$ cat src/rtl/floor_req_if.sv
// Request/decision bundle between request decode, the floor scheduler and the motion controller.
// master drives the requests and the car position; slave is the scheduler that drives the decision outputs.
interface floor_req_if #(
  parameter int FLOORS = 8
);
  localparam int FLOOR_W = $clog2(FLOORS);

  logic               req_valid;
  logic [FLOOR_W-1:0] req_floor;
  logic [FLOOR_W-1:0] now_floor;
  logic               arrived;
  logic [1:0]         dir;
  logic [FLOOR_W-1:0] target;
  logic               target_valid;
  logic               stop_here;
  logic [FLOORS-1:0]  pending;

  modport master (
    output req_valid, req_floor, now_floor, arrived,
    input  dir, target, target_valid, stop_here, pending
  );

  modport slave (
    input  req_valid, req_floor, now_floor, arrived,
    output dir, target, target_valid, stop_here, pending
  );
endinterface

$ cat src/rtl/floor_request_scheduler.sv
// SCAN scheduler for one car: latches floor requests into a pending bitmap and each cycle picks
// a travel direction plus the nearest pending target, with all decisions made on the updated bitmap.
module floor_request_scheduler #(
  parameter  int FLOORS  = 8,
  localparam int FLOOR_W = $clog2(FLOORS)
) (
  input  logic        clk,
  input  logic        rst_n,
  floor_req_if.slave  bus
);

  typedef enum logic [1:0] {
    IDLE = 2'b00,
    UP   = 2'b01,
    DOWN = 2'b10
  } state_t;

  state_t             state_q, state_d;
  logic [FLOORS-1:0]  pending_q, pending_d;
  logic [FLOOR_W-1:0] target_q, target_d;
  logic               tvalid_q, tvalid_d;
  logic               stop_q, stop_d;

  logic               above, below, here;
  logic [FLOOR_W-1:0] up_tgt, dn_tgt;

  // Floor indices >= FLOORS never match a bit, so out-of-range requests and arrivals fall out naturally.
  // The clear is applied after the set so a same-cycle request at the car's floor counts as served.
  always_comb begin
    pending_d = pending_q;
    for (int i = 0; i < FLOORS; i++) begin
      if (bus.req_valid && (bus.req_floor == FLOOR_W'(i))) pending_d[i] = 1'b1;
      if (bus.arrived   && (bus.now_floor == FLOOR_W'(i))) pending_d[i] = 1'b0;
    end
  end

  always_comb begin
    above  = 1'b0;
    below  = 1'b0;
    here   = 1'b0;
    dn_tgt = '0;
    for (int i = 0; i < FLOORS; i++) begin
      if (pending_d[i]) begin
        if (FLOOR_W'(i) > bus.now_floor) above = 1'b1;
        if (FLOOR_W'(i) < bus.now_floor) begin
          below  = 1'b1;
          dn_tgt = FLOOR_W'(i);
        end
        if (FLOOR_W'(i) == bus.now_floor) here = 1'b1;
      end
    end
  end

  // Descending walk leaves the lowest pending floor above the car.
  always_comb begin
    up_tgt = '0;
    for (int i = FLOORS - 1; i >= 0; i--) begin
      if (pending_d[i] && (FLOOR_W'(i) > bus.now_floor)) up_tgt = FLOOR_W'(i);
    end
  end

  always_comb begin
    state_d  = state_q;
    target_d = bus.now_floor;
    unique case (state_q)
      DOWN: begin
        if (below)      state_d = DOWN;
        else if (above) state_d = UP;
        else            state_d = IDLE;
      end
      default: begin
        if (above)      state_d = UP;
        else if (below) state_d = DOWN;
        else            state_d = IDLE;
      end
    endcase
    unique case (state_d)
      UP:      target_d = up_tgt;
      DOWN:    target_d = dn_tgt;
      default: target_d = bus.now_floor;
    endcase
    tvalid_d = (state_d != IDLE) | here;
    stop_d   = here & ~bus.arrived;
  end

  always_ff @(posedge clk or negedge rst_n) begin
    if (!rst_n) begin
      state_q   <= IDLE;
      pending_q <= '0;
      target_q  <= '0;
      tvalid_q  <= 1'b0;
      stop_q    <= 1'b0;
    end else begin
      state_q   <= state_d;
      pending_q <= pending_d;
      target_q  <= target_d;
      tvalid_q  <= tvalid_d;
      stop_q    <= stop_d;
    end
  end

  assign bus.dir          = state_q;
  assign bus.target       = target_q;
  assign bus.target_valid = tvalid_q;
  assign bus.stop_here    = stop_q;
  assign bus.pending      = pending_q;

endmodule

$ cat src/flat_wrapper.sv
// flat-port wrapper written by rule: the top's interface ports become plain ports
module floor_request_scheduler_flat 
#(
  parameter  int FLOORS  = 8,
  localparam int FLOOR_W = $clog2(FLOORS)
)
  (clk, rst_n, bus_req_valid, bus_req_floor, bus_now_floor, bus_arrived, bus_dir, bus_target, bus_target_valid, bus_stop_here, bus_pending);
  floor_req_if #(.FLOORS(FLOORS)) bus_i ();
  input  logic clk;
  input  logic rst_n;
  input wire logic [$bits(bus_i.req_valid)-1:0] bus_req_valid;
  input wire logic [$bits(bus_i.req_floor)-1:0] bus_req_floor;
  input wire logic [$bits(bus_i.now_floor)-1:0] bus_now_floor;
  input wire logic [$bits(bus_i.arrived)-1:0] bus_arrived;
  output wire logic [$bits(bus_i.dir)-1:0] bus_dir;
  output wire logic [$bits(bus_i.target)-1:0] bus_target;
  output wire logic [$bits(bus_i.target_valid)-1:0] bus_target_valid;
  output wire logic [$bits(bus_i.stop_here)-1:0] bus_stop_here;
  output wire logic [$bits(bus_i.pending)-1:0] bus_pending;
  assign bus_i.req_valid = bus_req_valid;
  assign bus_i.req_floor = bus_req_floor;
  assign bus_i.now_floor = bus_now_floor;
  assign bus_i.arrived = bus_arrived;
  assign bus_dir = bus_i.dir;
  assign bus_target = bus_i.target;
  assign bus_target_valid = bus_i.target_valid;
  assign bus_stop_here = bus_i.stop_here;
  assign bus_pending = bus_i.pending;
  floor_request_scheduler #(.FLOORS(FLOORS)) u_core (.clk(clk), .rst_n(rst_n), .bus(bus_i));
endmodule
$ cat config.mk
export PLATFORM = asap7
export DESIGN_NAME = floor_request_scheduler_flat
export DESIGN_NICKNAME = d
export VERILOG_FILES = /design/src/rtl/floor_req_if.sv /design/src/rtl/floor_request_scheduler.sv /design/src/flat_wrapper.sv
export SDC_FILE = /design/constraint.sdc
export NUM_CORES = 1
export LEC_CHECK = 0
export BUFFER_PORTS_ARGS = -buffer_cell BUFx2_ASAP7_75t_R
export CAP_MARGIN = 20
export CORE_MARGIN = 2
export CORE_UTILIZATION = 51
export CORNER = WC
export DETAILED_ROUTE_END_ITERATION = 12
export PLACE_DENSITY_LB_ADDON = 0.05
export SYNTH_ARGS = -nofsm -noshare
export SYNTH_HDL_FRONTEND = slang
export SYNTH_SLANG_ARGS = --single-unit
$ cat constraint.sdc
# times in ps, capacitances in fF
create_clock -name clk -period 380 [get_ports clk]
set_input_delay 19 -clock clk [delete_from_list [all_inputs] [get_ports clk]]
set_output_delay 19 -clock clk [all_outputs]
set_load 0.5 [all_outputs]
After elaboration in Yosys (flattened, before gate mapping)
Cells that the tools add are included.
{"block": "word_totals", "output_inout_bits": 15, "regBits": 15}
{"block": "classes", "muxes": 85, "n_eq_ne": 24, "magnitude_cmp": 14, "n_reduce_logical": 26, "bitwise": 3}
{"op": "1-bit 2-to-1 mux", "count": 62}
{"op": "3-bit 2-to-1 mux", "count": 18}
{"op": "3-bit == test, second input constant", "count": 8}
{"op": "1-bit logical AND", "count": 23}
{"op": "3-bit by 2-bit == test with 1-bit output, second input constant", "count": 4}
{"op": "3-bit == test, first input constant", "count": 4}
{"op": "3-bit greater-than comparator, first input constant", "count": 4}
{"op": "3-bit less-than comparator, first input constant", "count": 3}
{"op": "2-bit 2-to-1 mux", "count": 4}
{"op": "2-bit by 3-bit == test with 1-bit output, first input constant", "count": 2}
{"op": "3-bit by 1-bit == test with 1-bit output, second input constant", "count": 2}
{"op": "2-bit by 3-bit greater-than comparator with 1-bit output, first input constant", "count": 2}
{"op": "3-bit zero test", "count": 2}
{"op": "1-bit by 3-bit less-than comparator with 1-bit output, first input constant", "count": 2}
{"op": "2-bit by 3-bit less-than comparator with 1-bit output, first input constant", "count": 2}
{"op": "3-bit one-hot mux with 2 select lines", "count": 1}
{"op": "2-bit == test, second input constant", "count": 2}
{"op": "1-bit by 3-bit == test with 1-bit output, first input constant", "count": 1}
{"op": "1-bit by 3-bit greater-than comparator with 1-bit output, first input constant", "count": 1}
{"op": "2-bit by 1-bit == test with 1-bit output, second input constant", "count": 1}
{"op": "2-bit nonzero test", "count": 1}
{"op": "1-bit bitwise AND", "count": 1}
{"op": "1-bit inverter", "count": 1}
{"op": "1-bit OR", "count": 1}

Logic depth before layout (Yosys ltp)
Gate-level depths: netlist (run 1).
{"block": "logic_depth", "word_depth": 22, "mapped_depth": 10, "depth_no_buf": 7}

Worst setup path before layout (run 1)
No wires, ideal clock.
{"block": "synth_timing", "path_type": "register to register", "start": "register u_core.pending_q[4] (netlist: u_core.bus.pending[4])", "end": "register u_core.target_q[2] (netlist: u_core.bus.target[2])", "arrival_time_ps": 409.7, "setup_time_ps": 33.0, "setup_slack_ps": -62.7, "n_path_buf": 2, "stages_incl_launch_ff": 10, "cell_sequence": "DFFASRHQNx1 -> INVx1 -> AO21x1 -> BUFx6f -> AO32x1 -> AOI21x1 -> AND4x2 -> AO21x1 -> AO32x1 -> BUFx3"}
{"block": "synth_between", "elab_chain_cells": 14, "word_cells_on_any_way": 32, "cone_classes": "eq/ne: 2; mux: 29; reduce/logical: 1"}
{"element": "start: declaration", "line": "floor_request_scheduler.sv:19", "text": "logic [FLOORS-1:0] pending_q, pending_d;"}
{"element": "start signal: assignment", "line": "floor_request_scheduler.sv:95", "text": "pending_q <= pending_d;"}
{"element": "1-bit 2-to-1 mux *", "line": "floor_request_scheduler.sv:32", "text": "if (bus.req_valid && (bus.req_floor == FLOOR_W'(i))) pending_d[i] = 1'b1;"}
{"element": "1-bit 2-to-1 mux *", "line": "floor_request_scheduler.sv:33", "text": "if (bus.arrived && (bus.now_floor == FLOOR_W'(i))) pending_d[i] = 1'b0;"}
{"element": "1-bit 2-to-1 mux", "line": "floor_request_scheduler.sv:43", "text": "if (pending_d[i]) begin"}
{"element": "1-bit 2-to-1 mux", "line": "floor_request_scheduler.sv:44", "text": "if (FLOOR_W'(i) > bus.now_floor) above = 1'b1;"}
{"element": "1-bit 2-to-1 mux", "line": "floor_request_scheduler.sv:43"}
{"element": "1-bit 2-to-1 mux", "line": "floor_request_scheduler.sv:44"}
{"element": "1-bit 2-to-1 mux", "line": "floor_request_scheduler.sv:43"}
{"element": "1-bit 2-to-1 mux", "line": "floor_request_scheduler.sv:44"}
{"element": "1-bit 2-to-1 mux", "line": "floor_request_scheduler.sv:43"}
{"element": "1-bit 2-to-1 mux", "line": "floor_request_scheduler.sv:68", "text": "else if (above) state_d = UP;"}
{"element": "2-bit 2-to-1 mux", "line": "floor_request_scheduler.sv:67", "text": "if (below) state_d = DOWN;"}
{"element": "2-bit 2-to-1 mux", "line": "floor_request_scheduler.sv:65", "text": "unique case (state_q)"}
{"element": "2-bit == test / 2-bit by 1-bit == test with 1-bit output (equally long branches)", "line": "floor_request_scheduler.sv:77", "text": "unique case (state_d)"}
{"element": "3-bit one-hot mux with 2 select lines *", "line": "floor_request_scheduler.sv:77"}
{"element": "via u_core.target_d[2]", "line": "floor_request_scheduler.sv:20", "text": "logic [FLOOR_W-1:0] target_q, target_d;"}
{"element": "end signal: assignment", "line": "floor_request_scheduler.sv:96", "text": "target_q <= target_d;"}
{"element": "end: declaration", "line": "floor_request_scheduler.sv:20"}
The timed path passes the listed nets; every way through them passes the cells marked *.

Final worst setup path (run 1)
{"block": "layout_timing", "start": "register u_core.pending_q[4] (netlist: u_core.bus.pending[4])", "end": "register u_core.target_q[1] (netlist: u_core.bus.target[1])"}
Same word-level chain as after synthesis.

==> impl_metrics.tcl, run 1 <==
set metrics [dict create \
    port_buffers 24 \
    gp_congestion 0.539 \
    path_cells "INVx1 -> AO21x2 -> AOI22x1 -> AND5x2 -> AND4x2 -> AO32x1 -> AO31x2" \
    clock_path_buffers 2 \
    drc 0 \
    grt_pass1_vias 1579 \
    fin_crit_sh 1.09 \
    drt_iter0_drc 39 \
    netlist_instances 145 \
    finalHoldViolCount 0 \
    max-vdd-ir-drop_uv 4030 \
    ant_nets 0 \
    p_leak_nw 252 \
    die_height_um 9.96 \
    hp-start "bus_arrived" \
    synthArstFlopShare 1.00 \
    period_needed_ps 413 \
    fillers 177 \
    cp_max_fo 4 \
    syn2layout_area_growth_pct 43.5 \
    synth-main-ff-cell "DFFASRHQNx1" \
    rsz0062_at_grt "yes" \
    ys_seq_area_frac 0.314 \
    power_density_mw_per_mm2 5930 \
    crit_slowest_cell "DFFASRHQNx1" \
    r2r_end "u_core.bus.target[1]$_DFF_PN0_" \
    synth.top_cell.area_share 0.314 \
    dpl.cell_count 265 \
    clk_latency_ps 65 \
    max_freq_ghz 2.42 \
    crit_buf_inv 1 \
    num_vias 1711 \
    cts_made_buffers 3 \
    viasPerCell 6.11 \
    worstMarginPinSlew_ps 95.0 \
    power_w 0.000154 \
    hpwl_um 380 \
    start_util 0.543 \
    synth_seq_cells 15 \
    avgSynthCellArea_um2 0.125 \
    worst-path-stages 7 \
    violations "setup timing" \
    antennaDiodeCount 0 \
    startpoint_type "register" \
    synth_top_cell_by_area "DFFASRHQNx1" \
    multi_input_area_um2 10.5 \
    r2r_slack_ps -33 \
    grt-ovfl-total 0 \
    relSlewSlack 0.703 \
    cpPeakStageDelay_ps 87 \
    finClkSkew_ps 6.05 \
    instances_no_fill 280 \
    ys_types 34 \
    yosys_warnings 1 \
    cts.reportedPaths.clkPinSlew_ps 41 \
    synthMostInstantiatedCell "INVx1" \
    wl_per_cell_um 1.67 \
    drtPass1Iterations 3 \
    rows 21 \
    cts_tree "built" \
    drv_slew 0 \
    hold-path-endpoint "u_core.bus.target_valid$_DFF_PN0_" \
    finalWirelength_um 467 \
    final_nets 249 \
    netlist_area_um2 18.1 \
    dieArea_um2 99.2 \
    required_ps 416 \
    drv_cap 0 \
    htreeDepth 1 \
    ys_top_cells_by_count "INVx1, DFFASRHQNx1, NAND2x1" \
    core-area_um2 33.4 \
    cp.arrival_ps 449 \
    status "finished with violations" \
    grtUsageTotal 0.0559 \
    final_layout_size_suffix_gt1_frac 0.529 \
    seqCellArea_um2 5.69 \
    critical_path_class "reg2reg" \
    setup_slack_ps -32.9 \
    pin_count 25 \
    reg2reg_from "u_core.bus.pending[4]$_DFF_PN0_" \
    reg2reg_depth 7 \
    grt_pass1_wl_um 730 \
    grt_max_degree 16 \
    cts.sinks 15 \
    path_delay_family "compound AO/OA/AOI/OAI gates" \
    cts-root-buf "BUFx2" \
    cp-end-kind "register" \
    worstHoldPathType "in2reg" \
    die_w_um 9.96 \
    synthTopCellsByArea "DFFASRHQNx1, NAND2x1, INVx1" \
    setup_viol 5 \
    whs_path_depth 4 \
]
[final cells by class]
class                   count  area share
clock buffers               4      0.0112
repair buffers             83       0.245
multi-input cells          93       0.402
flip-flops and latches     15       0.219
tie cells                  15      0.0252
well taps                  42      0.0471
inverters                  28      0.0504
[power breakdown]
part	internal, W	total (W)	switching, W
clock	0.00000830	0.0000195	0.0000112
sequential	0.0000434	0.0000475	0.00000410
combinational	0.0000483	0.0000872	0.0000387
[through the flow]
| stage | TNS [ps] | util | cell area, um^2 | setup WS [ps] | hold slack [ps] |
|---|---|---|---|---|---|
| floorplan | -135 | - | 18.9 | -58.6 | -9.25 |
| global placement | -90.0 | 0.744 | 24.8 | -28.2 | 36.1 |
| detailed placement | -122 | 0.744 | 24.8 | -33.8 | 36.0 |
| CTS | -97.1 | 0.772 | 25.8 | -30.0 | 0.420 |
| global route | -147 | 0.779 | 26.0 | -39.9 | 18.1 |
| finish | -110 | 0.779 | 26.0 | -32.9 | 22.4 |
[worst max-delay path by stage]
stage	startpoint	end	slack, ps
floorplan	u_core.bus.pending[4]$_DFF_PN0_	u_core.bus.target[2]$_DFF_PN0_	-59
global placement	bus_req_floor[0]	u_core.bus.target[0]$_DFF_PN0_	-28
detailed placement	bus_req_floor[1]	u_core.bus.target[0]$_DFF_PN0_	-34
CTS	u_core.bus.pending[7]$_DFF_PN0_	u_core.bus.target[1]$_DFF_PN0_	-30
global route	u_core.bus.pending[4]$_DFF_PN0_	u_core.bus.target[1]$_DFF_PN0_	-40
finish	u_core.bus.pending[4]$_DFF_PN0_	u_core.bus.target[1]$_DFF_PN0_	-33
[metal layers]
layer / vias up / GRT usage / part of all wire / routed length (um)
M3: 116 / 0.121 / 0.51 / 240
M1: 673 / - / - / -
M4: 20 / 0.0195 / 0.11 / 50
M5: 0 / 0.0157 / 0.039 / 18
M7: - / 0 / 0 / 0
M2: 902 / 0.113 / 0.34 / 158
M6: 0 / 0 / 0 / 0
[worst register-to-register path, stage by stage, from the launching register on]
cell,delay [ps]
DFFASRHQNx1,87
INVx1,18
AO21x2,49
AOI22x1,30
AND5x2,64
AND4x2,57
AO32x1,42
AO31x2,36
[timing repair]
action	in CTS	in global routing
hold endpoints to repair	17	12
setup buffers	6	2
pin swaps	8	2
gates resized for setup	3	1
hold buffers	3	1
setup endpoints to repair	5	6
[cell families (layout without fill, tap and decap cells)]
| kind of cell | Yosys count | after routing | share of synthesized area |
|---|---|---|---|
| buf+inv | 36 | 115 | 0.117 |
| compound gates | 45 | 45 | 0.315 |
| other cells | 1 | 15 | 0.00241 |
| simple gates | 48 | 48 | 0.253 |
| flops | 15 | 15 | 0.314 |
[cells in the final DEF (no fill, tap or decap), types with 2 or more instances in the layout]
cell type    instances
BUFx2               77
INVx1               24
DFFASRHQNx1         15
TIEHIx1             15
NAND2x1             14
AO32x1               9
AO21x1               9
OA21x2               8
AND2x2               7
BUFx3                7
AND3x1               6
NOR2x1               5
OR2x2                4
OR3x1                4
AO31x2               3
AOI21x1              3
BUFx6f               3
INVx2                2
OAI21x1              2
INVx3                2
OR4x2                2
AOI22x1              2
AND4x2               2
AO211x2              2
[registers in the layout, indices dropped and copies added, names as in the netlist]
signal / flops
u_core.bus.pending: 8
u_core.bus.target: 3
u_core.bus.dir: 2
u_core.bus.stop_here: 1
u_core.bus.target_valid: 1
Power figures use the tool's default switching activity.
==> run 2: changes to the inputs <==
- PLACE_DENSITY: default -> 0.83
- PLACE_DENSITY_LB_ADDON: 0.05 -> default
==> run 2 against run 1 <==
- the flow still finishes with violations (setup timing)
- worst setup slack worse by 3.1 ps
- maximum frequency shrank 0.75%
- critical path depth increased by 1
- cell count is 3.2% lower
- sequential share of layout area increased by 0.42 points
- hold slack worse by 22 ps
- routed wire length rose by 4.1%
- sequential power hardly changed
- total power fell by 0.27%
- die area is the same
- critical path type unchanged
- largest cell class unchanged
==> impl_metrics.tcl, run 2 (synthesis results as in run 1) <==
set metrics [dict create \
    final_layout_size_suffix_gt1_frac 0.511 \
    rows 21 \
    power_w 0.000154 \
    start_util 0.543 \
    drc 0 \
    worstMarginPinSlew_ps 102 \
    switching_share 0.359 \
    hpwl_um 378 \
    grt-ovfl-total 0 \
    cp-end-kind "register" \
    period_needed_ps 416 \
    cts-root-buf "BUFx2" \
    pin_count 25 \
    cts.reportedPaths.clkPinSlew_ps 41 \
    ant_nets 0 \
    status "finished with violations" \
    setup_slack_ps -36.0 \
    switching_power_w 0.0000552 \
    cts_tree "built" \
    relSlewSlack 0.682 \
    cts_made_buffers 3 \
    crit_slowest_cell "DFFASRHQNx1" \
    path_common_cell "AOI21x1" \
    fin_crit_sh 1.09 \
    p_seq_frac 0.311 \
    finalWirelength_um 486 \
    num_vias 1700 \
    grt_pass1_vias 1650 \
    core-area_um2 33.4 \
    cp_max_fo 4 \
    cts.sinks 15 \
    reg2reg_from "u_core.bus.pending[4]$_DFF_PN0_" \
    power_density_mw_per_mm2 6030 \
    max-vdd-ir-drop_uv 4790 \
    startpoint_type "register" \
    syn2layout_area_growth_pct 40.8 \
    viasPerCell 6.27 \
    clock_path_buffers 2 \
    largest_register_ffs 8 \
    clkPwrFrac 0.132 \
    finalHoldViolCount 0 \
    grt_max_degree 16 \
    cpPeakStageDelay_ps 88 \
    clk_latency_ps 65 \
    max_freq_ghz 2.40 \
    critical_path_class "reg2reg" \
    grtUsageTotal 0.0566 \
    cp.arrival_ps 456 \
    final_common_cell "BUFx2" \
    worstHoldPathType "in2async" \
    pwr-share-comb 0.558 \
    final_cell_mix "BUFx2, INVx1, DFFASRHQNx1, TIEHIx1, NAND2x1" \
    wl_per_cell_um 1.79 \
    die_height_um 9.96 \
    gp_congestion 0.561 \
    p_leak_nw 249 \
    path_cells "INVx1 -> AO21x2 -> AO32x1 -> AOI21x1 -> BUFx3 -> NAND3x2 -> AOI21x1 -> AO221x2" \
    port_buffers 24 \
    crit_buf_inv 2 \
    antennaDiodeCount 0 \
    finClkSkew_ps 4.67 \
    rsz0062_at_grt "yes" \
    final_nets 240 \
    grt_pass1_wl_um 745 \
    dieArea_um2 99.2 \
    drv_cap 0 \
    die_w_um 9.96 \
    drt_iter0_drc 50 \
    violations "setup timing" \
    p_int_w 0.0000984 \
    crit_path_start "u_core.bus.pending[4]$_DFF_PN0_" \
    required_ps 420 \
    path_delay_family "compound AO/OA/AOI/OAI gates" \
    utilization 0.765 \
    htreeDepth 1 \
    drtPass1Iterations 4 \
    setup_viol 6 \
    drv_slew 0 \
]
run 2: routing by layer:
metal / vias up / global-route usage / wire, um
M5: 2 / 0.0124 / 14
M2: 892 / 0.110 / 152
M6: 0 / 0 / 0
M4: 24 / 0.0216 / 61
M3: 128 / 0.128 / 258
M7: - / 0 / 0
M1: 654 / - / -
run 2: path summary, 6_finish.rpt:
path                                                   end  slack, ps  cells after the start
max reg2reg                 u_core.bus.target[0]$_DFF_PN0_        -36                      8
min                        u_core.bus.pending[6]$_DFF_PN0_       0.08                      3
min in group clk            u_core.bus.stop_here$_DFF_PN0_         23                      4
max                         u_core.bus.target[0]$_DFF_PN0_        -36                      8
max in group asynchronous  u_core.bus.pending[4]$_DFF_PN0_        346                      3
min reg2reg                u_core.bus.pending[0]$_DFF_PN0_        117                      2
run 2: per-stage QoR:
stage | area (um^2) | instances | setup slack [ps] | setup TNS (ps) | hold slack, ps
after floorplan | 18.9 | 159 | -58.6 | -135 | -9.25
after global placement | 24.3 | 258 | -27.2 | -76.9 | 37.4
after global routing | 25.5 | 271 | -45.9 | -191 | 0.907
final | 25.5 | 271 | -36.0 | -135 | 0.0836
after CTS | 25.1 | 268 | -32.2 | -106 | 0.674
after detailed placement | 24.3 | 258 | -30.5 | -107 | 38.5
run 2: layout make-up:
type | count | area, um^2
Tie cell | 15 | 0.656
Inverter | 28 | 1.31
Clock buffer | 4 | 0.292
Timing Repair Buffer | 74 | 5.76
Fill cell | 162 | 7.86
Sequential cell | 15 | 5.69
Tap cell | 42 | 1.22
Multi-Input combinational cell | 93 | 10.6
run 2: tightest hold or removal path, cell delays in order:
cell,delay (ps)
BUFx2,19
BUFx2,23
BUFx2,57
run 2: power by group through the flow:
stage	Clock [W]	Combinational [W]	Sequential (W)
3_3_place_gp	0	0.0000772	0.0000485
3_5_place_dp	0	0.0000786	0.0000488
2_1_floorplan	0	0.0000527	0.0000482
6_report	0.0000203	0.0000858	0.0000478
5_1_grt	0.0000217	0.0000893	0.0000482
4_1_cts	0.0000203	0.0000814	0.0000477
run 2: repair_timing:
| action | in CTS | in global routing |
|---|---|---|
| gates resized for setup | 3 | 6 |
| endpoints found under the hold margin | 15 | 1 |
| setup buffers | 4 | 2 |
| hold buffers | 2 | 1 |
| endpoints found under the setup margin | 5 | 7 |
| pin swaps | 5 | 8 |
==> run 3: changes to the inputs <==
- BUFFER_PORTS_ARGS: -buffer_cell BUFx2_ASAP7_75t_R -> default
- CORE_UTILIZATION: 51 -> 56
- DONT_BUFFER_PORTS: default -> 1
- PLACE_DENSITY: 0.83 -> 0.82
==> run 3 against run 2 <==
- the run still ends with setup timing unresolved
- sequential share of layout area is 2.5 points higher
- cell area is 10% lower
- global-route usage hardly changed
- count of clock-buffer cells in the layout stayed put
- largest power group unchanged
==> impl_metrics.tcl, run 3 (synthesis results as in run 1) <==
set metrics [dict create \
    finClkSkew_ps 5.87 \
    reg2reg_from "u_core.bus.pending[4]$_DFF_PN0_" \
    p_leak_nw 207 \
    power_density_mw_per_mm2 6080 \
    route.m4.wl_um 68 \
    antennaDiodeCount 0 \
    wl_m2_um 132 \
    drv_cap 0 \
    startpoint_type "register" \
    max_freq_ghz 2.41 \
    ant_nets 0 \
    grtUsageTotal 0.0564 \
    cp_max_fo 4 \
    violations "setup timing" \
    grt-ovfl-total 0 \
    crit_path_start "u_core.bus.pending[4]$_DFF_PN0_" \
    die_height_um 9.69 \
    htreeDepth 1 \
    reg2reg_depth 8 \
    drt_iter0_drc 48 \
    clk_latency_ps 64 \
    cp.arrival_ps 451 \
    final_nets 210 \
    wl_per_cell_um 1.82 \
    hpwl_um 329 \
    final_cell_mix "BUFx2, INVx1, DFFASRHQNx1, TIEHIx1, NAND2x1" \
    syn2layout_area_growth_pct 26.5 \
    dieArea_um2 93.9 \
    fillers 140 \
    rows 20 \
    whs_ps 0.665 \
    relSlewSlack 0.693 \
    required_ps 416 \
    viasPerCell 6.84 \
    core-area_um2 30.3 \
    cts_made_buffers 3 \
    max-vdd-ir-drop_uv 4150 \
    die_w_um 9.69 \
    final_layout_size_suffix_gt1_frac 0.442 \
    final_common_cell "BUFx2" \
    largest_register_ffs 8 \
    rsz0062_at_grt "yes" \
    start_util 0.598 \
    grt_pass1_vias 1414 \
    finalHoldViolCount 0 \
    worstMarginPinSlew_ps 98.3 \
    drv_slew 0 \
    setup_viol 5 \
    drc 0 \
    grt_pass1_wl_um 667 \
    finalWirelength_um 436 \
    status "finished with violations" \
    crit_path_end "u_core.bus.target[0]$_DFF_PN0_" \
    critical_path_class "reg2reg" \
    cts.reportedPaths.clkPinSlew_ps 43 \
    num_vias 1635 \
    wl_m3_um 222 \
    worstHoldPathType "in2async" \
    fin_crit_sh 1.09 \
    drtPass1Iterations 4 \
    cts-root-buf "BUFx2" \
    r2r_end "u_core.bus.target[0]$_DFF_PN0_" \
    setup_slack_ps -34.4 \
    port_buffers 0 \
    pin_count 25 \
    fin_setup_tns_ps -133 \
    cp-end-kind "register" \
    cts.sinks 15 \
    r2r_slack_ps -34 \
    gp_congestion 0.535 \
    cts_tree "built" \
    grt_max_degree 16 \
    period_needed_ps 414 \
    clock_path_buffers 2 \
]
[run 3: cell count changes in the layout (fill, tap and decap cells not counted), sizes merged]
cell,delta
BUF,-30
[run 3: worst min-delay path by stage]
stage / start / to / slack, ps / depth (start not counted)
2_1_floorplan: rst_n / u_core.bus.dir[0]$_DFF_PN0_ / -9 / 0
3_3_place_gp: rst_n / u_core.bus.target[1]$_DFF_PN0_ / -9 / 0
3_5_place_dp: rst_n / u_core.bus.target[1]$_DFF_PN0_ / -9 / 0
4_1_cts: bus_req_floor[0] / u_core.bus.pending[3]$_DFF_PN0_ / 0.08 / 3
5_1_grt: bus_req_floor[2] / u_core.bus.pending[3]$_DFF_PN0_ / 0.6 / 3
6_report: rst_n / u_core.bus.pending[7]$_DFF_PN0_ / 0.7 / 3
[run 3: area by class of cell]
cell class | instances | area [um^2] | area share
Multi-Input combinational cell | 93 | 10.5 | 0.456
Sequential cell | 15 | 5.69 | 0.248
Timing Repair Buffer | 44 | 3.34 | 0.146
Inverter | 28 | 1.33 | 0.0579
Clock buffer | 4 | 0.292 | 0.0127
Tap cell | 40 | 1.17 | 0.0509
Tie cell | 15 | 0.656 | 0.0286
[run 3: power breakdown]
group / internal [W] / switching (W)
Combinational: 0.0000384 / 0.0000337
Clock: 0.00000832 / 0.0000116
Sequential: 0.0000433 / 0.00000401
[run 3: repair_timing]
action / CTS / global route
setup buffers: 2 / 2
pin swaps: 4 / 1
endpoints found under the hold margin: 28 / 2
hold buffers: 13 / 2
resized for setup: 2 / 4
cloned: 0 / 0
setup endpoints to repair: 5 / 7
[run 3: stage by stage]
step | std cells | setup slack [ps] | utilization | instance area [um^2] | total power [W]
final | 239 | -34.4 | 0.756 | 22.9 | 0.000139
after global routing | 239 | -41.2 | 0.756 | 22.9 | 0.000145
after CTS | 235 | -27.4 | 0.744 | 22.6 | 0.000137
after detailed placement | 216 | -28.3 | 0.698 | 21.2 | 0.000113
after global placement | 216 | -19.7 | 0.698 | 21.2 | 0.000112
after floorplan | 159 | -58.6 | - | 18.9 | 0.000101
[run 3: per-layer routing]
metal	share of wire	vias up	global-route usage
M1	-	594	-
M2	0.30	886	0.116
M3	0.51	138	0.120
M4	0.16	17	0.0222
M5	0.030	0	0.0139
M6	0	0	0
M7	0	-	0
[run 3: critical path, cell delays in order, from the launching register on]
cell and delay [ps]:
DFFASRHQNx1 89, INVx1 20, AO21x2 49, BUFx2 42
NAND2x1 21, AND4x1 48, AO211x2 35, AND4x2 50
AO221x2 31
